**src/rtl/stepper_seq_ctrl_pkg.sv**
```systemverilog
// Shared types and constants for the stepping-motor sequencer.
package stepper_pkg;

  // Sequencer states; exported on the debug port so checkers can bind to them.
  typedef enum logic [1:0] {
    IDLE = 2'd0,
    RUN  = 2'd1,
    DONE = 2'd2
  } state_t;

  // Coil patterns {A,B,C,D}; entry i sits at PHASE_TABLE[i].
  // Even indices energize one coil, odd indices energize two (half-step points).
  localparam logic [7:0][3:0] PHASE_TABLE = {
    4'b1001,  // 7
    4'b0001,  // 6
    4'b0011,  // 5
    4'b0010,  // 4
    4'b0110,  // 3
    4'b0100,  // 2
    4'b1100,  // 1
    4'b1000   // 0
  };

  // Phase-index increment per step, which equals the position increment in half-step units.
  localparam logic [2:0] FULL_INC = 3'd2;
  localparam logic [2:0] HALF_INC = 3'd1;

  // Next phase index; the 3-bit width gives the modulo-8 wrap for free,
  // and a full step moves by 2 so index parity is preserved.
  function automatic logic [2:0] next_phase(input logic [2:0] idx,
                                            input logic       dir,
                                            input logic       half);
    logic [2:0] inc;
    inc = half ? HALF_INC : FULL_INC;
    return dir ? (idx + inc) : (idx - inc);
  endfunction

endpackage

```
**src/rtl/stepper_seq_ctrl_if.sv**
```systemverilog
// Command / status bundle for the stepping-motor sequencer.
//
// Handshake: a command transfers on a clock edge where cmd_valid and cmd_ready
// are both high. cmd_ready is high only while the sequencer is idle, so at most
// one command is in flight. The command fields are sampled only on that edge
// and ignored at every other time. Completion is reported by a one-cycle done
// pulse, and aborted qualifies that pulse.
interface stepper_seq_ctrl_if #(
  parameter int CNT_W = 16,
  parameter int DIV_W = 8,
  parameter int POS_W = 32
) ();

  logic                    cmd_valid;
  logic                    cmd_ready;
  logic [CNT_W-1:0]        cmd_steps;
  logic                    cmd_dir;
  logic                    cmd_half;
  logic [DIV_W-1:0]        cmd_div;
  logic                    abort;
  logic [3:0]              coil;
  logic                    busy;
  logic                    done;
  logic                    aborted;
  logic signed [POS_W-1:0] pos;
  stepper_pkg::state_t     fsm_state;

  // Command source side (controller or testbench).
  modport master (
    output cmd_valid, cmd_steps, cmd_dir, cmd_half, cmd_div, abort,
    input  cmd_ready, coil, busy, done, aborted, pos, fsm_state
  );

  // Sequencer side.
  modport slave (
    input  cmd_valid, cmd_steps, cmd_dir, cmd_half, cmd_div, abort,
    output cmd_ready, coil, busy, done, aborted, pos, fsm_state
  );

endinterface

```
**src/rtl/stepper_seq_ctrl_step_rate_div.sv**
```systemverilog
// Rate prescaler: passes one of every (div+1) step_tick pulses as step_en.
module step_rate_div #(
  parameter int DIV_W = 8
) (
  input  logic             fpga_clk,
  input  logic             rst,
  input  logic             clr,
  input  logic             step_tick,
  input  logic [DIV_W-1:0] div,
  output logic             step_en
);

  logic [DIV_W-1:0] div_cnt;

  // The tick that finds the counter at the terminal value is the one passed on.
  assign step_en = step_tick && (div_cnt == div);

  // Count ticks; clr restarts the count for a freshly accepted command.
  always_ff @(posedge fpga_clk) begin
    if (rst || clr) begin
      div_cnt <= '0;
    end else if (step_tick) begin
      div_cnt <= step_en ? '0 : div_cnt + 1'b1;
    end
  end

endmodule

```
**src/rtl/stepper_seq_ctrl.sv**
```systemverilog
// Command-driven sequencer for a 4-wire unipolar stepping motor.
// Accepts one move command at a time, walks the coil phase table at a
// prescaled step rate, tracks absolute position and reports completion.
module stepper_seq_ctrl
  import stepper_pkg::*;
#(
  parameter int CNT_W   = 16,
  parameter int DIV_W   = 8,
  parameter int POS_W   = 32,
  parameter bit HOLD_EN = 1'b1
) (
  input  logic               fpga_clk,
  input  logic               rst,
  input  logic               step_tick,
  stepper_seq_ctrl_if.slave  bus
);

  // Architectural state.
  state_t           state;
  logic [2:0]       phase_idx;
  logic             energized;
  logic [CNT_W-1:0] remaining;
  logic [POS_W-1:0] pos_q;
  logic             aborted_q;
  logic [3:0]       coil_q;

  // Command fields captured at acceptance.
  logic             dir_q;
  logic             half_q;
  logic [DIV_W-1:0] div_q;

  // Next-state values.
  state_t           state_nx;
  logic [2:0]       phase_nx;
  logic             energized_nx;
  logic [CNT_W-1:0] remaining_nx;
  logic [POS_W-1:0] pos_nx;
  logic             aborted_nx;

  logic             accept;
  logic             run_tick;
  logic             step_en;
  logic [POS_W-1:0] pos_step;

  assign accept   = (state == IDLE) && bus.cmd_valid;
  // Abort outranks a coincident tick, so the prescaler never sees that tick.
  assign run_tick = step_tick && (state == RUN) && !bus.abort;
  assign pos_step = half_q ? POS_W'(HALF_INC) : POS_W'(FULL_INC);

  step_rate_div #(
    .DIV_W (DIV_W)
  ) u_rate_div (
    .fpga_clk  (fpga_clk),
    .rst       (rst),
    .clr       (accept),
    .step_tick (run_tick),
    .div       (div_q),
    .step_en   (step_en)
  );

  // Next-state and datapath decisions for the sequencer FSM.
  always_comb begin
    state_nx     = state;
    phase_nx     = phase_idx;
    energized_nx = energized;
    remaining_nx = remaining;
    pos_nx       = pos_q;
    aborted_nx   = aborted_q;
    unique case (state)
      IDLE: begin
        if (bus.cmd_valid) begin
          aborted_nx   = 1'b0;
          remaining_nx = bus.cmd_steps;
          // A zero-length move completes without any motion.
          state_nx     = (bus.cmd_steps == '0) ? DONE : RUN;
        end
      end
      RUN: begin
        if (bus.abort) begin
          aborted_nx = 1'b1;
          state_nx   = DONE;
        end else if (step_en) begin
          phase_nx     = next_phase(phase_idx, dir_q, half_q);
          energized_nx = 1'b1;
          pos_nx       = dir_q ? (pos_q + pos_step) : (pos_q - pos_step);
          // remaining is nonzero throughout RUN, so this cannot underflow.
          remaining_nx = remaining - 1'b1;
          if (remaining == CNT_W'(1)) begin
            state_nx = DONE;
          end
        end
      end
      DONE: begin
        state_nx   = IDLE;
        aborted_nx = 1'b0;
        if (!HOLD_EN) begin
          energized_nx = 1'b0;
        end
      end
      default: begin
        state_nx = IDLE;
      end
    endcase
  end

  // State registers; coil is registered from the next phase so a new
  // pattern appears in the cycle right after the stepping tick.
  always_ff @(posedge fpga_clk) begin
    if (rst) begin
      state     <= IDLE;
      phase_idx <= 3'd0;
      energized <= 1'b0;
      remaining <= '0;
      pos_q     <= '0;
      aborted_q <= 1'b0;
      coil_q    <= 4'b0000;
    end else begin
      state     <= state_nx;
      phase_idx <= phase_nx;
      energized <= energized_nx;
      remaining <= remaining_nx;
      pos_q     <= pos_nx;
      aborted_q <= aborted_nx;
      coil_q    <= energized_nx ? PHASE_TABLE[phase_nx] : 4'b0000;
    end
  end

  // Command capture; fields are only sampled on the accepting edge.
  always_ff @(posedge fpga_clk) begin
    if (rst) begin
      dir_q  <= 1'b0;
      half_q <= 1'b0;
      div_q  <= '0;
    end else if (accept) begin
      dir_q  <= bus.cmd_dir;
      half_q <= bus.cmd_half;
      div_q  <= bus.cmd_div;
    end
  end

  assign bus.cmd_ready = (state == IDLE);
  assign bus.busy      = (state != IDLE);
  assign bus.done      = (state == DONE);
  assign bus.aborted   = aborted_q;
  assign bus.pos       = pos_q;
  assign bus.coil      = coil_q;
  assign bus.fsm_state = state;

endmodule

```
**src/flat_wrapper.sv**
```systemverilog
// flat-port wrapper written by rule: the top's interface ports become plain ports
module stepper_seq_ctrl_flat import stepper_pkg::*;
#(
  parameter int CNT_W   = 16,
  parameter int DIV_W   = 8,
  parameter int POS_W   = 32,
  parameter bit HOLD_EN = 1'b1
)
  (fpga_clk, rst, step_tick, bus_cmd_valid, bus_cmd_steps, bus_cmd_dir, bus_cmd_half, bus_cmd_div, bus_abort, bus_cmd_ready, bus_coil, bus_busy, bus_done, bus_aborted, bus_pos, bus_fsm_state);
  stepper_seq_ctrl_if #(.CNT_W(CNT_W), .DIV_W(DIV_W), .POS_W(POS_W)) bus_i ();
  input  logic fpga_clk;
  input  logic rst;
  input  logic step_tick;
  input wire logic [$bits(bus_i.cmd_valid)-1:0] bus_cmd_valid;
  input wire logic [$bits(bus_i.cmd_steps)-1:0] bus_cmd_steps;
  input wire logic [$bits(bus_i.cmd_dir)-1:0] bus_cmd_dir;
  input wire logic [$bits(bus_i.cmd_half)-1:0] bus_cmd_half;
  input wire logic [$bits(bus_i.cmd_div)-1:0] bus_cmd_div;
  input wire logic [$bits(bus_i.abort)-1:0] bus_abort;
  output wire logic [$bits(bus_i.cmd_ready)-1:0] bus_cmd_ready;
  output wire logic [$bits(bus_i.coil)-1:0] bus_coil;
  output wire logic [$bits(bus_i.busy)-1:0] bus_busy;
  output wire logic [$bits(bus_i.done)-1:0] bus_done;
  output wire logic [$bits(bus_i.aborted)-1:0] bus_aborted;
  output wire logic [$bits(bus_i.pos)-1:0] bus_pos;
  output wire logic [$bits(bus_i.fsm_state)-1:0] bus_fsm_state;
  assign bus_i.cmd_valid = bus_cmd_valid;
  assign bus_i.cmd_steps = bus_cmd_steps;
  assign bus_i.cmd_dir = bus_cmd_dir;
  assign bus_i.cmd_half = bus_cmd_half;
  assign bus_i.cmd_div = bus_cmd_div;
  assign bus_i.abort = bus_abort;
  assign bus_cmd_ready = bus_i.cmd_ready;
  assign bus_coil = bus_i.coil;
  assign bus_busy = bus_i.busy;
  assign bus_done = bus_i.done;
  assign bus_aborted = bus_i.aborted;
  assign bus_pos = bus_i.pos;
  assign bus_fsm_state = bus_i.fsm_state;
  stepper_seq_ctrl #(.CNT_W(CNT_W), .DIV_W(DIV_W), .POS_W(POS_W), .HOLD_EN(HOLD_EN)) u_core (.fpga_clk(fpga_clk), .rst(rst), .step_tick(step_tick), .bus(bus_i));
endmodule
```
**config.mk**
```make
export PLATFORM = asap7
export DESIGN_NAME = stepper_seq_ctrl_flat
export DESIGN_NICKNAME = d
export VERILOG_FILES = /design/src/rtl/stepper_seq_ctrl_pkg.sv /design/src/rtl/stepper_seq_ctrl_if.sv /design/src/rtl/stepper_seq_ctrl_step_rate_div.sv /design/src/rtl/stepper_seq_ctrl.sv /design/src/flat_wrapper.sv
export SDC_FILE = /design/constraint.sdc
export NUM_CORES = 1
export LEC_CHECK = 0
export BUFFER_PORTS_ARGS = -buffer_cell BUFx2_ASAP7_75t_R
export CAP_MARGIN = 25
export CORE_ASPECT_RATIO = 1.5
export CORE_MARGIN = 1.2
export CORE_UTILIZATION = 64
export CORNER = TC
export CTS_BUF_LIST = BUFx8_ASAP7_75t_R
export DETAILED_ROUTE_END_ITERATION = 16
export GPL_ROUTABILITY_DRIVEN = 1
export PLACE_DENSITY = 0.87
export REMOVE_ABC_BUFFERS = 1
export SLEW_MARGIN = 20
export SYNTH_ARGS = -nofsm -noshare
export SYNTH_HDL_FRONTEND = slang
export SYNTH_HIERARCHICAL = 1
export SYNTH_MINIMUM_KEEP_SIZE = 0
export SYNTH_SLANG_ARGS = --single-unit
```
**constraint.sdc**
```tcl
# times in ps, capacitances in fF
create_clock -name fpga_clk -period 1078 [get_ports fpga_clk]
set_input_delay 161.7 -clock fpga_clk [delete_from_list [all_inputs] [get_ports fpga_clk]]
set_output_delay 161.7 -clock fpga_clk [all_outputs]
set_load 2 [all_outputs]
```
**asap7_excerpts/config.mk**
```make
# From asap7/config.mk (excerpt)
# A value set with ?= is a default, which the design's own settings replace.
export DONT_USE_CELLS          = *x1p*_ASAP7* *xp*_ASAP7*
export DONT_USE_CELLS          += SDF* ICG*
export PLACE_DENSITY ?= 0.60
export MIN_ROUTING_LAYER       ?= M2
export MIN_CLK_ROUTING_LAYER   ?= M4
export MAX_ROUTING_LAYER       ?= M7
```
**asap7_excerpts/tech.lef**
```lef
# From asap7/lef/asap7_tech_1x_201209.lef (excerpt)
LAYER M2
  TYPE ROUTING ;
  DIRECTION HORIZONTAL ;
  WIDTH 0.018 ;
  PITCH 0.045 0.036 ;
END M2
LAYER M3
  TYPE ROUTING ;
  DIRECTION VERTICAL ;
  PITCH 0.036 ;
  WIDTH 0.018 ;
END M3
LAYER M4
  TYPE ROUTING ;
  DIRECTION HORIZONTAL ;
  PITCH 0.048 ;
  WIDTH 0.024 ;
END M4
LAYER M5
  TYPE ROUTING ;
  DIRECTION VERTICAL ;
  PITCH 0.048 ;
  WIDTH 0.024 ;
END M5
LAYER M6
  TYPE ROUTING ;
  DIRECTION HORIZONTAL ;
  PITCH 0.064 ;
  WIDTH 0.032 ;
END M6
LAYER M7
  TYPE ROUTING ;
  DIRECTION VERTICAL ;
  PITCH 0.064 ;
  WIDTH 0.032 ;
  TYPE ROUTING ;
  DIRECTION VERTICAL ;
END M7
# From asap7/lef/asap7sc7p5t_28_R_1x_220121a.lef (excerpt)
SITE asap7sc7p5t
  CLASS CORE ;
  SIZE 0.054 BY 0.270 ;
END asap7sc7p5t
```
**asap7_excerpts/setRC.tcl**
```tcl
# From asap7/setRC.tcl (excerpt)
# Resistance in kohm and capacitance in fF, per um of wire. Final timing uses extracted values instead.
set_layer_rc -layer M2 -resistance 4.62311E-02 -capacitance 1.84542E-01
set_layer_rc -layer M3 -resistance 3.63251E-02 -capacitance 1.53955E-01
set_layer_rc -layer M4 -resistance 2.03083E-02 -capacitance 1.89434E-01
set_layer_rc -layer M5 -resistance 1.93005E-02 -capacitance 1.71593E-01
set_layer_rc -layer M6 -resistance 1.18619E-02 -capacitance 1.76146E-01
set_layer_rc -layer M7 -resistance 1.25311E-02 -capacitance 1.47030E-01
set_wire_rc -signal -resistance 3.23151E-02 -capacitance 1.73323E-01
set_wire_rc -clock -resistance 5.13971E-02 -capacitance 1.44549E-01
```
**asap7_excerpts/cells.lib**
```liberty
/* Excerpt of the cell library that the flow read, with its values unchanged. Cells: for some kinds
   of gate, the type with the most total area after synthesis (run 1). Some cells of the worst setup
   path after synthesis (run 1) are included. Some of that path's arcs have their delay table, with
   only the index points near the path's slews and loads. Of an arc's conditions, only those that
   set its delay on the path are kept. Units and nominal conditions, the same in each file, are
   given once. Everything else is left out. */
/* asap7/lib/NLDM/asap7sc7p5t_AO_RVT_TT_nldm_211120.lib.gz */
library (asap7sc7p5t_AO_RVT_TT_nldm_211120) {
  delay_model : table_lookup;
  capacitive_load_unit (1,ff);
  leakage_power_unit : "1pW";
  time_unit : "1ps";
  voltage_unit : "1V";
  nom_temperature : 25;
  nom_voltage : 0.7;
  operating_conditions (PVT_0P7V_25C) {
    process : 1;
    temperature : 25;
    voltage : 0.7;
  }
  lu_table_template (delay_template_7x7_x1) {
    variable_1 : input_net_transition;
    variable_2 : total_output_net_capacitance;
  }
  cell (AO21x1_ASAP7_75t_R) {
    area : 0.08748;
    leakage_power () {
      value : 121.333;
    }
    pin (Y) {
      direction : output;
      function : "(A1 * A2) + (B)";
      timing () {
        related_pin : "B";
        timing_sense : positive_unate;
        timing_type : combinational;
        when : "(!A1 * A2)";
        cell_fall (delay_template_7x7_x1) {
          index_1 ("10, 20, 40, 80");
          index_2 ("0.72, 1.44");
          values ( \
            "22.0584, 25.1099", \
            "24.6174, 27.6486", \
            "28.9417, 32.0751", \
            "35.149, 38.4277" \
          );
        }
      }
    }
    pin (A1) {
      direction : input;
      capacitance : 0.556025;
    }
    pin (A2) {
      direction : input;
      capacitance : 0.57002;
    }
    pin (B) {
      direction : input;
      capacitance : 0.570737;
    }
  }
}
/* asap7/lib/NLDM/asap7sc7p5t_INVBUF_RVT_TT_nldm_220122.lib.gz */
library (asap7sc7p5t_INVBUF_RVT_TT_nldm_211120) {
  lu_table_template (delay_template_7x7_x1) {
    variable_1 : input_net_transition;
    variable_2 : total_output_net_capacitance;
  }
  cell (BUFx2_ASAP7_75t_R) {
    area : 0.0729;
    leakage_power () {
      value : 136.426;
    }
    pin (Y) {
      direction : output;
      function : "A";
    }
    pin (A) {
      direction : input;
      capacitance : 0.534279;
    }
  }
  cell (INVx1_ASAP7_75t_R) {
    area : 0.04374;
    pin (Y) {
      direction : output;
      function : "!A";
      timing () {
        related_pin : "A";
        timing_sense : negative_unate;
        timing_type : combinational;
        cell_fall (delay_template_7x7_x1) {
          index_1 ("10, 20, 40");
          index_2 ("0.72, 1.44, 2.88, 5.76");
          values ( \
            "7.71302, 10.1596, 14.8368, 24.1492", \
            "10.1061, 13.3743, 18.4017, 27.697", \
            "13.269, 17.8226, 24.5832, 35.049" \
          );
        }
      }
    }
    pin (A) {
      direction : input;
      capacitance : 0.619928;
    }
  }
}
/* asap7/lib/NLDM/asap7sc7p5t_SEQ_RVT_TT_nldm_220123.lib */
library (asap7sc7p5t_SEQ_RVT_TT_nldm_220123) {
  cell (DFFHQNx1_ASAP7_75t_R) {
    area : 0.2916;
    leakage_power () {
      value : 229.737;
    }
    pin (QN) {
      direction : output;
      function : "IQN";
    }
    pin (CLK) {
      direction : input;
      capacitance : 0.474736;
    }
    pin (D) {
      direction : input;
      capacitance : 0.558822;
    }
    ff (IQN,IQNN) {
      clocked_on : "CLK";
      next_state : "!D";
    }
  }
}
/* asap7/lib/NLDM/asap7sc7p5t_SIMPLE_RVT_TT_nldm_211120.lib.gz */
library (asap7sc7p5t_SIMPLE_RVT_TT_nldm_211120) {
  lu_table_template (delay_template_7x7_x1) {
    variable_1 : input_net_transition;
    variable_2 : total_output_net_capacitance;
  }
  cell (AND2x2_ASAP7_75t_R) {
    area : 0.08748;
    leakage_power () {
      value : 149.786;
    }
    pin (Y) {
      direction : output;
      function : "(A * B)";
    }
    pin (A) {
      direction : input;
      capacitance : 0.483326;
    }
    pin (B) {
      direction : input;
      capacitance : 0.526322;
    }
  }
  cell (OR3x1_ASAP7_75t_R) {
    area : 0.08748;
    pin (Y) {
      direction : output;
      function : "(A) + (B) + (C)";
      timing () {
        related_pin : "A";
        timing_sense : positive_unate;
        timing_type : combinational;
        cell_fall (delay_template_7x7_x1) {
          index_1 ("10, 20");
          index_2 ("1.44, 2.88");
          values ( \
            "30.3813, 36.3023", \
            "33.2429, 39.1567" \
          );
        }
      }
    }
    pin (A) {
      direction : input;
      capacitance : 0.591509;
    }
    pin (B) {
      direction : input;
      capacitance : 0.553062;
    }
    pin (C) {
      direction : input;
      capacitance : 0.553348;
    }
  }
  cell (XNOR2x2_ASAP7_75t_R) {
    area : 0.16038;
    leakage_power () {
      value : 236.537;
    }
    pin (Y) {
      direction : output;
      function : "(A * B) + (!A * !B)";
    }
    pin (A) {
      direction : input;
      capacitance : 0.972655;
    }
    pin (B) {
      direction : input;
      capacitance : 0.940348;
    }
  }
  cell (XOR2x2_ASAP7_75t_R) {
    area : 0.16038;
    pin (Y) {
      direction : output;
      function : "(A * !B) + (!A * B)";
      timing () {
        related_pin : "B";
        timing_sense : negative_unate;
        timing_type : combinational;
        when : "A";
        cell_rise (delay_template_7x7_x1) {
          index_1 ("10, 20");
          index_2 ("1.44, 2.88, 5.76");
          values ( \
            "34.2749, 38.0655, 44.5554", \
            "37.7394, 41.5295, 48.0387" \
          );
        }
      }
    }
    pin (A) {
      direction : input;
      capacitance : 0.920837;
    }
    pin (B) {
      direction : input;
      capacitance : 0.972031;
    }
  }
}
```
Yosys cells after proc, flatten, opt, wreduce, memory -nomap -nowiden
Memory sizes are Yosys's and may differ from the RTL's. A register that Yosys moved wholly into a read port is not among the register bits.
Index checks and enable logic that the tools add are counted.
{"block": "totals", "register_bits": 73, "latch_bits": 0, "ramBits": 0, "rom_bits": 32, "in_bits": 31, "output_inout_bits": 42, "elab_cells": 69, "mem_count": 1}
{"block": "op_classes", "n_addsub": 6, "n_mul": 0, "n_div": 0, "magnitude_cmp": 0, "eq_ne": 10, "n_shift": 0, "n_mux": 24, "n_bitwise": 2, "reduce_logical": 16}
{"memory": "(no name shown)", "words": 8, "width": 4, "read_ports": 1, "rd_ports_with_merged_regs": 1, "write_ports": 0, "line_no": "stepper_seq_ctrl.sv:124", "source": "coil_q <= energized_nx ? PHASE_TABLE[phase_nx] : 4'b0000;"}
{"operator": "2-to-1 mux 16 bit", "count": 3}
{"operator": "adder 32 bit", "count": 1}
{"operator": "2-to-1 mux 32 bit", "count": 1}
{"operator": "case mux 16 bit (2 select lines)", "count": 1}
{"operator": "subtractor 32 bit", "count": 1}
{"operator": "== test 16 x 1 -> 1 bit (second input constant)", "count": 1}
{"operator": "zero test 16 bit", "count": 1}
{"operator": "subtractor 16 x 1 -> 16 bit (second input constant)", "count": 1}
{"operator": "2-to-1 mux 2 bit", "count": 7}
{"operator": "2-to-1 mux 3 bit", "count": 4}
{"operator": "AND reduction 3 bit", "count": 3}
{"operator": "adder 8 x 1 -> 8 bit (second input constant)", "count": 1}
{"operator": "== test 8 bit", "count": 1}
{"operator": "2-to-1 mux 8 bit", "count": 1}
{"operator": "inequality test 2 bit (second input constant)", "count": 4}
{"operator": "inequality test 3 bit (second input constant)", "count": 2}
{"operator": "2-to-1 mux 1 bit", "count": 5}
{"operator": "logical AND 1 bit", "count": 4}
{"operator": "case mux 2 bit (2 select lines)", "count": 1}
{"operator": "AND reduction 4 bit", "count": 1}
{"operator": "nonzero test 2 bit", "count": 2}
{"operator": "adder 3 bit", "count": 1}
{"operator": "case mux 1 bit (3 select lines)", "count": 1}
{"operator": "nonzero test 3 bit", "count": 1}
{"operator": "other kinds (8)", "count": 9}

Longest topological paths before layout
Gate-level depths: netlist (run 1).
{"block": "depth", "depth_word": 9, "ltp_mapped": 18, "depth_no_buf": 14}

Hierarchy
The synthesis (run 1) kept the hierarchy.
{"module": "stepper_seq_ctrl", "n_inst": 1, "cells_per_inst": 745, "area_per_inst_um2": 86.664, "seq_area_each_um2": 20.120}
{"module": "step_rate_div", "n_inst": 1, "cells_per_inst": 47, "area_per_inst_um2": 6.794, "seq_area_each_um2": 2.333}

Least setup slack after synthesis (run 1)
No wires, ideal clock.
{"block": "synth_timing", "path_kind": "input port to flip-flop", "start": "input port bus_abort", "end": "register u_core.coil_q[3], in the netlist u_core/bus.coil[3]", "setup_time_ps": 17.3, "t_arrival_ps": 540.9, "t_required_ps": 1060.7, "slack_ps": 519.8, "path_stages": 15, "path_buffers": 2, "path_cell_list": "INVx1 -> AND3x1 -> INVx1 -> AO21x1 -> OR5x1 -> BUFx3 -> INVx1 -> INVx1 -> OR4x1 -> BUFx2 -> OR3x1 -> XOR2x2 -> AND3x1 -> AO21x1 -> AND2x2"}
{"block": "synth_between", "elab_chain_cells": 8, "elab_cells_between_ends": 11, "classes_between": "mux (6); bitwise (1); reduce/logical (4)"}
{"item": "from (decl)", "line_no": "flat_wrapper.sv:19", "source": "input wire logic [$bits(bus_i.abort)-1:0] bus_abort;"}
{"item": "zero test 1 bit (*)", "line_no": "stepper_seq_ctrl.sv:47", "source": "assign run_tick = step_tick && (state == RUN) && !bus.abort;"}
{"item": "logical AND 1 bit (*)", "line_no": "stepper_seq_ctrl.sv:47"}
{"item": "named net u_core.run_tick", "line_no": "stepper_seq_ctrl.sv:41", "source": "logic run_tick;"}
{"item": "logical AND 1 bit (*)", "line_no": "stepper_seq_ctrl_step_rate_div.sv:16", "source": "assign step_en = step_tick && (div_cnt == div);"}
{"item": "named net u_core.step_en", "line_no": "stepper_seq_ctrl.sv:42", "source": "logic step_en;"}
{"item": "2-to-1 mux 1 bit", "line_no": "stepper_seq_ctrl.sv:82", "source": "end else if (step_en) begin"}
{"item": "2-to-1 mux 1 bit", "line_no": "stepper_seq_ctrl.sv:79", "source": "if (bus.abort) begin"}
{"item": "2-to-1 mux 1 bit", "line_no": "stepper_seq_ctrl.sv:69", "source": "unique case (state)"}
{"item": "NOT 1 bit (no source line)"}
{"item": "OR reduction 2 bit (no source line)"}
{"item": "to (decl)", "line_no": "stepper_seq_ctrl.sv:25", "source": "logic [3:0] coil_q;"}
Mark *: on every way through the listed nets, which the timed path passes. The rest lies on a longest branch.
A chain may end at the register's enable or synchronous reset.

Worst setup path in the final report (run 1)
{"block": "layout_timing", "start": "register u_core.state[0], in the netlist u_core/bus.fsm_state[0]", "end": "register u_core.coil_q[3], in the netlist u_core/bus.coil[3]"}
{"block": "layout_between", "elab_chain_cells": 9, "elab_cells_between_ends": 12, "classes_between": "eq/ne (1); mux (6); bitwise (1); reduce/logical (4)"}
{"item": "from (decl)", "line_no": "stepper_seq_ctrl.sv:19", "source": "state_t state;"}
{"item": "from (signal assigned)", "line_no": "stepper_seq_ctrl.sv:118", "source": "state <= state_nx;"}
{"item": "== test 2 x 1 -> 1 bit (*)", "line_no": "stepper_seq_ctrl.sv:47"}
{"item": "logical AND 1 bit (*) (2 in series)", "line_no": "stepper_seq_ctrl.sv:47"}
{"item": "named net u_core.run_tick", "line_no": "stepper_seq_ctrl.sv:41"}
{"item": "logical AND 1 bit (*)", "line_no": "stepper_seq_ctrl_step_rate_div.sv:16"}
{"item": "named net u_core.step_en", "line_no": "stepper_seq_ctrl.sv:42"}
{"item": "2-to-1 mux 1 bit", "line_no": "stepper_seq_ctrl.sv:82"}
{"item": "2-to-1 mux 1 bit", "line_no": "stepper_seq_ctrl.sv:79"}
{"item": "2-to-1 mux 1 bit", "line_no": "stepper_seq_ctrl.sv:69"}
{"item": "NOT 1 bit (no source line)"}
{"item": "OR reduction 2 bit (no source line)"}
Marks and branches as above.

Cells and area after synthesis (run 1), for the excerpt's cell types
{"cell_type": "DFFHQNx1", "count": 77, "total_area_um2": 22.453}
{"cell_type": "AO21x1", "count": 70, "total_area_um2": 6.124}
{"cell_type": "AND2x2", "count": 59, "total_area_um2": 5.161}
{"cell_type": "XNOR2x2", "count": 25, "total_area_um2": 4.010}
{"cell_type": "BUFx2", "count": 48, "total_area_um2": 3.499}
{"cell_type": "INVx1", "count": 79, "total_area_um2": 3.455}
{"cell_type": "OR3x1", "count": 21, "total_area_um2": 1.837}
{"cell_type": "XOR2x2", "count": 9, "total_area_um2": 1.443}
{"cell_type": "other types (37)", "count": 404, "total_area_um2": 45.475}
{"cell_type": "total", "count": 792, "total_area_um2": 93.458}

Cell delays on the worst setup path before layout (run 1)
No wires, ideal clock.
{"block": "synth_path_start", "path_kind": "input port to flip-flop", "input_arrival_ps": 161.7}
{"cell_type": "INVx1", "arc": "A->Y", "edges": "fall->rise", "input_transition_ps": 0.0, "fanout": 3, "output_load_fF": 1.68, "arc_delay_ps": 9.0}
{"cell_type": "AND3x1", "arc": "A->Y", "edges": "rise->rise", "input_transition_ps": 16.5, "fanout": 2, "output_load_fF": 1.59, "arc_delay_ps": 29.5}
{"cell_type": "INVx1", "arc": "A->Y", "edges": "rise->fall", "input_transition_ps": 20.5, "fanout": 6, "output_load_fF": 3.95, "arc_delay_ps": 22.0}
{"cell_type": "AO21x1", "arc": "B->Y", "edges": "fall->fall", "input_transition_ps": 29.8, "fanout": 1, "output_load_fF": 0.47, "arc_delay_ps": 25.7}
{"cell_type": "OR5x1", "arc": "D->Y", "edges": "fall->fall", "input_transition_ps": 8.7, "fanout": 1, "output_load_fF": 0.63, "arc_delay_ps": 45.0}
{"cell_type": "BUFx3", "arc": "A->Y", "edges": "fall->fall", "input_transition_ps": 15.5, "fanout": 9, "output_load_fF": 5.36, "arc_delay_ps": 25.8}
{"cell_type": "INVx1", "arc": "A->Y", "edges": "fall->rise", "input_transition_ps": 16.7, "fanout": 4, "output_load_fF": 2.16, "arc_delay_ps": 17.0}
{"cell_type": "INVx1", "arc": "A->Y", "edges": "rise->fall", "input_transition_ps": 22.8, "fanout": 1, "output_load_fF": 0.57, "arc_delay_ps": 9.8}
{"cell_type": "OR4x1", "arc": "D->Y", "edges": "fall->fall", "input_transition_ps": 10.0, "fanout": 1, "output_load_fF": 0.53, "arc_delay_ps": 36.6}
{"cell_type": "BUFx2", "arc": "A->Y", "edges": "fall->fall", "input_transition_ps": 12.8, "fanout": 7, "output_load_fF": 4.31, "arc_delay_ps": 26.9}
{"cell_type": "OR3x1", "arc": "A->Y", "edges": "fall->fall", "input_transition_ps": 19.0, "fanout": 2, "output_load_fF": 1.80, "arc_delay_ps": 34.4}
{"cell_type": "XOR2x2", "arc": "B->Y", "edges": "fall->rise", "input_transition_ps": 19.2, "fanout": 4, "output_load_fF": 2.13, "arc_delay_ps": 39.3}
{"cell_type": "AND3x1", "arc": "C->Y", "edges": "rise->rise", "input_transition_ps": 15.7, "fanout": 1, "output_load_fF": 0.56, "arc_delay_ps": 24.5}
{"cell_type": "AO21x1", "arc": "B->Y", "edges": "rise->rise", "input_transition_ps": 11.6, "fanout": 1, "output_load_fF": 0.53, "arc_delay_ps": 15.1}
{"cell_type": "AND2x2", "arc": "B->Y", "edges": "rise->rise", "input_transition_ps": 9.4, "fanout": 1, "output_load_fF": 0.56, "arc_delay_ps": 18.6}
{"block": "synth_capture", "t_arrival_ps": 540.9, "t_required_ps": 1060.7, "slack_ps": 519.8}

==> flow_summary.yaml, run 1 <==
status:
  run_status: "completed"
synth:
  ys_types: 45
  synth-compound-area-share: 0.2757
  syn-instance-count: 792
  synthTopCellsByCount: "79 x INVx1, 77 x DFFHQNx1, 70 x AO21x1"
  synthArstFlopShare: 0
  ys_warn_count: 34
  syn_area_sq_um: 93.46
  synth_flop_cell: "DFFHQNx1"
  synth_comb_area_leader: "simple AND/OR/NAND/NOR gates"
  synth_area_leader_cell: "DFFHQNx1"
  synth_top_cell_area_share: 0.2402
  yosysMostFrequentCell: "INVx1"
  synth_simple_gate_area_share: 0.3129
  synth-seq-area-share: 0.2402
  synthXorXnorAreaFrac: 0.06583
  syn_area_per_cell_sq_um: 0.1180
  ys_ff_latch: 77
  ys_top_cells_by_area: "DFFHQNx1 24%, AO21x1 6.6%, AND2x2 5.5%"
  synth_fa_ha_area_frac: 0
sta:
  slew_headroom: 0.2600
  rsz0062_at_grt: "no"
  setup_viol: 0
  clock.fmax_ghz: 1.485
  period_share: 0.6245
  timing.final.max_slew_violations: 0
  final-hold-violation-count: 0
  tightest_slew_ps: 236.8
  fin_crit_ps: 673.3
  fin_tns_setup_ps: 0
  fin_skew_ps: 3.585
floorplanning:
  coreArea_sq_um: 142.5
  start_util: 0.6558
  die_area_sq_um: 211.0
  rows: 54
  dieWidth_um: 12.27
  io_pins: 73
  die_y_um: 17.20
routing:
  via_count: 7467
  totalWireLength_um: 2037
  wl_m4_um: 181
  top_layer: "M5"
  route.m3.wl_um: 1135
  routedWlPerCell_um: 2.214
  drt_pass1_iterations: 4
  avgViaCountPerCell: 8.116
  drtAntennaViolNets: 0
  drc: 0
  drtIter0Drc: 264
  wl_m2_um: 642
critical_path:
  rrSetupSlack_ps: 405
  required_ps: 1121
  crit_arrival_ps: 717
  r2r-start: "u_core/bus.fsm_state[0]"
  critPathMaxStageDelay_ps: 119
  worstSetupPathType: "flop to flop"
  path_max_fanout: 25
  cp_cell_sequence: "INVx2 -> AND2x2 -> AND3x1 -> INVx1 -> AO21x1 -> OR5x1 -> INVx1 -> INVx1 -> OR4x1 -> OR3x1 -> XOR2x2 -> AND3x1 -> AO21x1 -> AND2x2"
  cp_common_cell: "INVx1"
  slowest_stage: "OR4x1"
  r2r_cells: 14
  reg2reg_to: "u_core/bus.coil[3]"
  startpoint_type: "flop"
  cp-end-kind: "flop"
clock_network:
  cts_tree: "built"
  clock-sinks: 77
  clock_path_buffers: 2
  ctsResizeCount: 0
  htreeDepth: 3
  postCtsSetupBuffers: 0
  clk_pin_slew_worst_paths_ps: 17
  cts_hold_buffers: 0
  cts_made_buffers: 9
  cts_root_buffer: "BUFx8"
  clock_latency_ps: 55
layout:
  antenna_cells: 0
  fillers: 789
  final_layout_size_suffix_gt1_frac: 0.3337
  area_delta_synth_final_pct: 5.710
  nets: 838
  final_util: 0.6933
min_path:
  hp-class: "flop to flop"
  hold_end: "u_core/energized"
  whs_path_depth: 1
  hold_start: "u_core/energized"
pwr:
  vdd_ir_drop_max_v: 0.001110
  total_leakage_power_nw: 98.44
  power_density_mw_per_mm2: 2266
grt:
  grt_pass1_wl_um: 3258
  overflow: 0
  grt_max_degree: 83
  grt_pass1_vias: 6954
  grtUsageTotal: 0.1141
flow_run:
  drv_cap: 0
placed_design:
  place_congestion: 0.6116
  dp_hpwl_um: 1486
  io_buffers: 72
[registers in the layout, indices dropped and copies added (netlist names)]
register and flops:
u_core/bus.fsm_state 2, u_core/u_rate_div/div_cnt 8, u_core/bus.aborted 1, u_core/bus.coil 4, u_core/div_q 8, u_core/phase_idx 3, u_core/dir_q 1, u_core/energized 1
u_core/bus.pos 32, u_core/half_q 1, u_core/remaining 16
[per-layer routing]
metal	GRT usage	up-vias
M4	0.01895	77
M7	0	-
M6	0	0
M5	0.03808	0
M1	-	2851
M3	0.2599	503
M2	0.2297	4036
[how the worst max path moves through the flow]
stage                                       start                 end
after global routing      u_core/bus.fsm_state[0]  u_core/bus.coil[3]
after CTS                 u_core/bus.fsm_state[0]  u_core/bus.coil[3]
after detailed placement                bus_abort  u_core/bus.coil[3]
after global placement                  bus_abort  u_core/bus.coil[3]
final                     u_core/bus.fsm_state[0]  u_core/bus.coil[3]
after floorplan                      u_core/dir_q  u_core/bus.pos[24]
[cell usage in the layout, fill, tap and decap left out, types with 16 or more instances in the layout]
master    count
AND2x2       59
INVx1        79
OR4x1        16
DFFHQNx1     76
AO21x1       70
AND4x1       38
XNOR2x2      25
NAND2x1      35
OAI21x1      24
OA21x2       25
AND3x1       30
AOI21x1      27
OA211x2      21
NOR2x1       35
BUFx2        72
OR3x1        21
AO32x1       17
[worst max-delay path: cells and delay by family, from the launching register on]
| kind | cells | cell delay, ps |
|---|---|---|
| flops | 1 | 80 |
| simple gates | 7 | 388 |
| compound gates | 2 | 44 |
| xor+xnor | 1 | 42 |
| buf+inv | 4 | 99 |
[where the power goes]
part	switching [mW]	total (mW)	leakage [nW]	internal (mW)
combinational	0.0343	0.0636	78.5	0.0293
sequential	0.00405	0.0940	17.1	0.0900
clock	0.0347	0.0662	2.83	0.0315
total	0.0730	0.224	98.4	0.151
[cells by family after synthesis]
kind of cell / count (synthesis)
xor+xnor: 38
flops: 77
simple gates: 300
compound gates: 224
buf+inv: 153
[metrics by stage]
step	setup slack [ps]	instances	power (mW)	instance area (sq um)	hold WS, ps
global placement	385.4	902	0.1571	95.78	55.88
CTS	413.4	918	0.2221	98.15	56.79
global route	388.8	920	0.2296	98.79	58.07
finish	404.7	920	0.2239	98.79	56.16
floorplan	353.6	720	0.1492	87.19	52.40
detailed placement	373.1	902	0.1584	95.78	56.80
[final cells by class]
class	count	area [sq um]	share of cell area
tap	108	3.149	0.03188
clock buffer	9	1.575	0.01594
inverter	81	3.572	0.03616
timing repair buffer	76	6.065	0.06139
sequential	77	22.47	0.2274
multi-input combinational	562	61.16	0.6191
clock inverter	7	0.8019	0.008117
No activity file was read; power rests on OpenSTA's default activity.
==> run 2, diff against run 1 <==
CORE_UTILIZATION = 56   (was 64)
PLACE_DENSITY = 0.81   (was 0.87)
clock period = 555 ps   (was 1078 ps; I/O delays follow)
==> run 2 against run 1 <==
Flip-flop and latch count is the same. Hold slack got worse by 1.1 ps. Largest power group unchanged. Combinational power increased by 93%. Sequential share of layout area decreased by 0.24 points. Core utilization shrank 8.5 points. Critical path type unchanged. Register-to-register slack worse by 370 ps. Critical endpoint is now u_core/bus.pos[31]. Via count grew 0.48%. Highest routed layer unchanged.
==> flow_summary.yaml, run 2 (synthesized netlist as in run 1, its figures left out) <==
layout:
  largest_reg_flops: 32
  antenna_cells: 0
  layout_commonest_cell: "INVx1"
  area_delta_synth_final_pct: 6.833
  final_layout_size_suffix_gt1_frac: 0.3394
  mostFrequentLayoutCells: "79 x INVx1, 76 x DFFHQNx1, 72 x BUFx2, 70 x AO21x1, 59 x AND2x2"
  final_util: 0.6086
  nets: 845
pwr:
  vdd_ir_drop_max_v: 0.002522
  pwr-share-clk: 0.313
  p_seq_frac: 0.409
  switching_power_mw: 0.1495
  power_density_mw_per_mm2: 4445
  netSwitchingFraction: 0.3367
  p_int_mw: 0.2943
  power_frac_comb: 0.278
  total_leakage_power_nw: 99.04
  power_mw: 0.4438
routing:
  drt_pass1_iterations: 4
  drtIter0Drc: 171
  totalWireLength_um: 2083
  avgViaCountPerCell: 8.025
  drtAntennaViolNets: 0
  routedWlPerCell_um: 2.228
  drc: 0
  via_count: 7503
clock_network:
  cts_root_buffer: "BUFx8"
  ctsResizeCount: 0
  cts_tree: "built"
  clock-sinks: 77
  clk_pin_slew_worst_paths_ps: 19
  cts_hold_buffers: 0
  htreeDepth: 3
  clock_path_buffers: 2
  postCtsSetupBuffers: 0
  cts_made_buffers: 9
  clock_latency_ps: 57
grt:
  grt_pass1_wl_um: 3331
  overflow: 0
  grtUsageTotal: 0.1073
  grt_max_degree: 82
  grt_pass1_vias: 7008
floorplanning:
  rows: 58
  coreArea_sq_um: 164.1
  die_y_um: 18.22
  start_util: 0.5697
  die_area_sq_um: 235.9
  dieWidth_um: 12.95
  io_pins: 73
sta:
  setup_viol: 0
  slew_headroom: 0.3184
  rsz0062_at_grt: "no"
  clock.fmax_ghz: 1.907
  period_share: 0.9448
  whs_ps: 55.02
  tightest_slew_ps: 218.1
  final-hold-violation-count: 0
  timing.final.max_slew_violations: 0
  fin_skew_ps: 4.611
  fin_tns_setup_ps: 0
  fin_crit_ps: 524.4
placed_design:
  dp_hpwl_um: 1541
  io_buffers: 72
  place_congestion: 0.5841
min_path:
  whs_path_depth: 2
  hp-class: "input pin to flop"
  hold_end: "u_core/dir_q"
  hold_start: "bus_cmd_dir"
critical_path:
  path_max_fanout: 13
  required_ps: 598
  worstSetupPathType: "flop to flop"
  reg2reg_to: "u_core/bus.pos[31]"
  r2r_cells: 13
  rrSetupSlack_ps: 31
  cp-end-kind: "flop"
  crit_arrival_ps: 567
  r2r-start: "u_core/bus.fsm_state[0]"
  startpoint_type: "flop"
flow_run:
  drv_cap: 0
status:
  run_status: "completed"
-- run 2: cell count changes in the layout (fill, tap and decap cells not counted), sizes merged --
cell     before  now
INV          87   85
BUF          85   92
CKINVDC       1    3
-- run 2: layout make-up --
class	instances	area, sq um
clock buffers	9	1.575
clock inverters	7	1.414
fillers	851	64.21
inverters	81	3.572
multi-input cells	562	61.16
flip-flops and latches	77	22.47
well taps	116	3.383
repair buffers	83	6.269
-- run 2: critical path: stages (launching register included) --
cell and delay (ps):
DFFHQNx1 58, INVx2 22, AND2x2 47, AND3x1 37
INVx1 25, AO21x1 28, OR5x1 51, INVx1 21
AND4x1 73, BUFx3 39, NAND2x1 26, AOI211x1 34
OR3x1 24, AND3x1 24
-- run 2: per-layer routing --
layer | vias to the layer above | routed length [um] | global-route usage
M7 | - | 0 | 0
M6 | 0 | 0 | 0
M5 | 0 | 79 | 0.03650
M4 | 80 | 182 | 0.02849
M3 | 483 | 1138 | 0.2421
M2 | 4074 | 683 | 0.2098
M1 | 2866 | - | -
-- run 2: stage by stage --
step / setup WS, ps / cell area (sq um) / instances
finish: 30.62 / 99.84 / 935
global route: 20.84 / 99.84 / 935
CTS: 36.28 / 99.84 / 935
detailed placement: 39.17 / 96.85 / 919
global placement: 45.33 / 96.85 / 919
floorplan: -169.4 / 87.19 / 720
-- run 2: worst max-delay path by stage --
| stage | from | end | slack (ps) | cells after the start |
|---|---|---|---|---|
| after floorplan | u_core/dir_q | u_core/bus.pos[24] | -169 | 7 |
| after global placement | u_core/bus.fsm_state[0] | u_core/bus.pos[27] | 45 | 15 |
| after detailed placement | u_core/bus.fsm_state[0] | u_core/bus.pos[27] | 39 | 15 |
| after CTS | u_core/bus.fsm_state[0] | u_core/bus.pos[27] | 36 | 15 |
| after global routing | u_core/bus.fsm_state[0] | u_core/bus.coil[1] | 21 | 15 |
| final | u_core/bus.fsm_state[0] | u_core/bus.pos[31] | 31 | 13 |
-- run 2: power by group through the flow --
stage	registers (mW)	clock network (mW)	logic (mW)
2_1_floorplan	0.192	0	0.0975
3_3_place_gp	0.187	0	0.119
3_5_place_dp	0.188	0	0.121
4_1_cts	0.182	0.141	0.122
5_1_grt	0.182	0.147	0.128
6_report	0.182	0.139	0.123
==> run 3, diff against run 2 <==
PLACE_DENSITY = 0.83   (was 0.81)
==> run 3 against run 2 <==
Maximum frequency is 0.37% higher. Clock power is 6% lower. Sequential share of layout area up 0.23 points. Count of clock-buffer cells in the layout is 1 higher. Register-to-register slack gained 2 ps. Total power shrank 2.3%.
==> flow_summary.yaml, run 3 (synthesized netlist as in run 1, its figures left out) <==
status:
  run_status: "completed"
sta:
  fin_crit_ps: 522.4
  final-hold-violation-count: 0
  slew_headroom: 0.3058
  timing.final.max_slew_violations: 0
  rsz0062_at_grt: "no"
  period_share: 0.9413
  clock.fmax_ghz: 1.914
  fin_skew_ps: 3.340
  setup_viol: 0
  tightest_slew_ps: 222.2
layout:
  mostFrequentLayoutCells: "79 x INVx1, 76 x DFFHQNx1, 72 x BUFx2, 70 x AO21x1, 59 x AND2x2"
  fin_area_sq_um: 98.84
  fillers: 881
  area_delta_synth_final_pct: 5.756
  nets: 842
  largest_reg_flops: 32
  layout_commonest_cell: "INVx1"
  instances_no_fill: 931
  ff_latch_area_sq_um: 22.47
  antenna_cells: 0
  final_layout_size_suffix_gt1_frac: 0.3362
  multiInputGateArea_sq_um: 61.16
routing:
  routedWlPerCell_um: 2.084
  drt_pass1_iterations: 4
  avgViaCountPerCell: 7.803
  wl_m4_um: 152
  totalWireLength_um: 1940
  route.m3.wl_um: 1062
  wl_m2_um: 657
  drtIter0Drc: 225
  drc: 0
  drtAntennaViolNets: 0
  via_count: 7265
grt:
  grt_pass1_vias: 6751
  busiest_layer: "M3"
  use_m2: 0.2049
  grtUsageTotal: 0.09970
  m4_usage: 0.01781
  grt_pass1_wl_um: 3127
  overflow: 0
  grt_max_degree: 82
  grtUsagem3: 0.2270
placed_design:
  place_area_sq_um: 96.65
  place_congestion: 0.6133
  place_inst: 916
  io_buffers: 72
  dp_hpwl_um: 1436
floorplanning:
  die_area_sq_um: 235.9
  dieWidth_um: 12.95
  coreArea_sq_um: 164.1
  die_y_um: 18.22
  start_util: 0.5697
  io_pins: 73
  rows: 58
critical_path:
  startpoint_type: "flop"
  required_ps: 598
  rrSetupSlack_ps: 33
  worstSetupPathType: "flop to flop"
  crit_arrival_ps: 565
  path_max_fanout: 13
  r2r-start: "u_core/bus.fsm_state[0]"
  startpoint: "u_core/bus.fsm_state[0]"
  cp-end-kind: "flop"
clock_network:
  clk_pin_slew_worst_paths_ps: 17
  clock_latency_ps: 55
  cts_made_buffers: 9
  cts_hold_buffers: 0
  clock_path_buffers: 2
  cts_tree: "built"
  clock-sinks: 77
  ctsResizeCount: 0
  postCtsSetupBuffers: 0
  cts_root_buffer: "BUFx8"
  htreeDepth: 3
pwr:
  power_density_mw_per_mm2: 4386
  vdd_ir_drop_max_v: 0.002738
  total_leakage_power_nw: 98.39
min_path:
  hold_start: "u_core/energized"
  hp-class: "flop to flop"
flow_run:
  drv_cap: 0
## run 3: cell types whose count changed in the layout (fill, tap and decap cells not counted), sizes merged
cell,delta
BUF,-2
CKINVDC,-3
INV,+1
## run 3: critical path: stages, from the launching register on
cell      delay, ps
DFFHQNx1         57
INVx2            22
AND2x2           45
AND3x1           36
INVx1            24
AO21x1           27
OR5x1            50
INVx1            20
INVx1            11
OR4x1            67
OR3x1            47
XOR2x2           41
AND3x1           25
AO21x1           15
AND2x2           19
## run 3: path summary, 6_finish.rpt
kind,to,cells past startpoint
setup / recovery,u_core/bus.coil[3],14
hold / removal,u_core/energized,1
setup reg to reg,u_core/bus.coil[3],14
hold reg to reg,u_core/energized,1
## run 3: metrics by stage
stage / setup TNS, ps / hold WS (ps) / util / worst slack [ps] / power [mW]
3_5_place_dp: 0 / 56.27 / 0.5891 / 31.39 / 0.3081
4_1_cts: 0 / 56.32 / 0.6025 / 32.86 / 0.4330
2_1_floorplan: -3467 / 52.40 / - / -169.4 / 0.2896
3_3_place_gp: 0 / 55.91 / 0.5891 / 36.22 / 0.3076
5_1_grt: 0 / 57.96 / 0.6025 / 15.22 / 0.4443
6_report: 0 / 55.57 / 0.6025 / 32.56 / 0.4335
## run 3: power breakdown
part | leakage, nW | switching (mW) | internal (mW)
clock network | 2.90 | 0.0642 | 0.0656
registers | 17.1 | 0.00716 | 0.175
logic | 78.4 | 0.0662 | 0.0555
total | 98.4 | 0.137 | 0.296
## run 3: routing by layer
metal / part of all wire / vias to the layer above
M1: - / 2859
M2: 0.34 / 3919
M6: 0 / 0
M4: 0.078 / 75
M3: 0.55 / 412
M7: 0 / -
M5: 0.035 / 0
## run 3: area by class of cell
type | count | share of cell area
Multi-Input combinational cell | 562 | 0.6188
Sequential cell | 77 | 0.2273
Timing Repair Buffer | 80 | 0.06137
Inverter | 81 | 0.03614
Tap cell | 116 | 0.03422
Clock buffer | 10 | 0.01770
Clock inverter | 5 | 0.004425
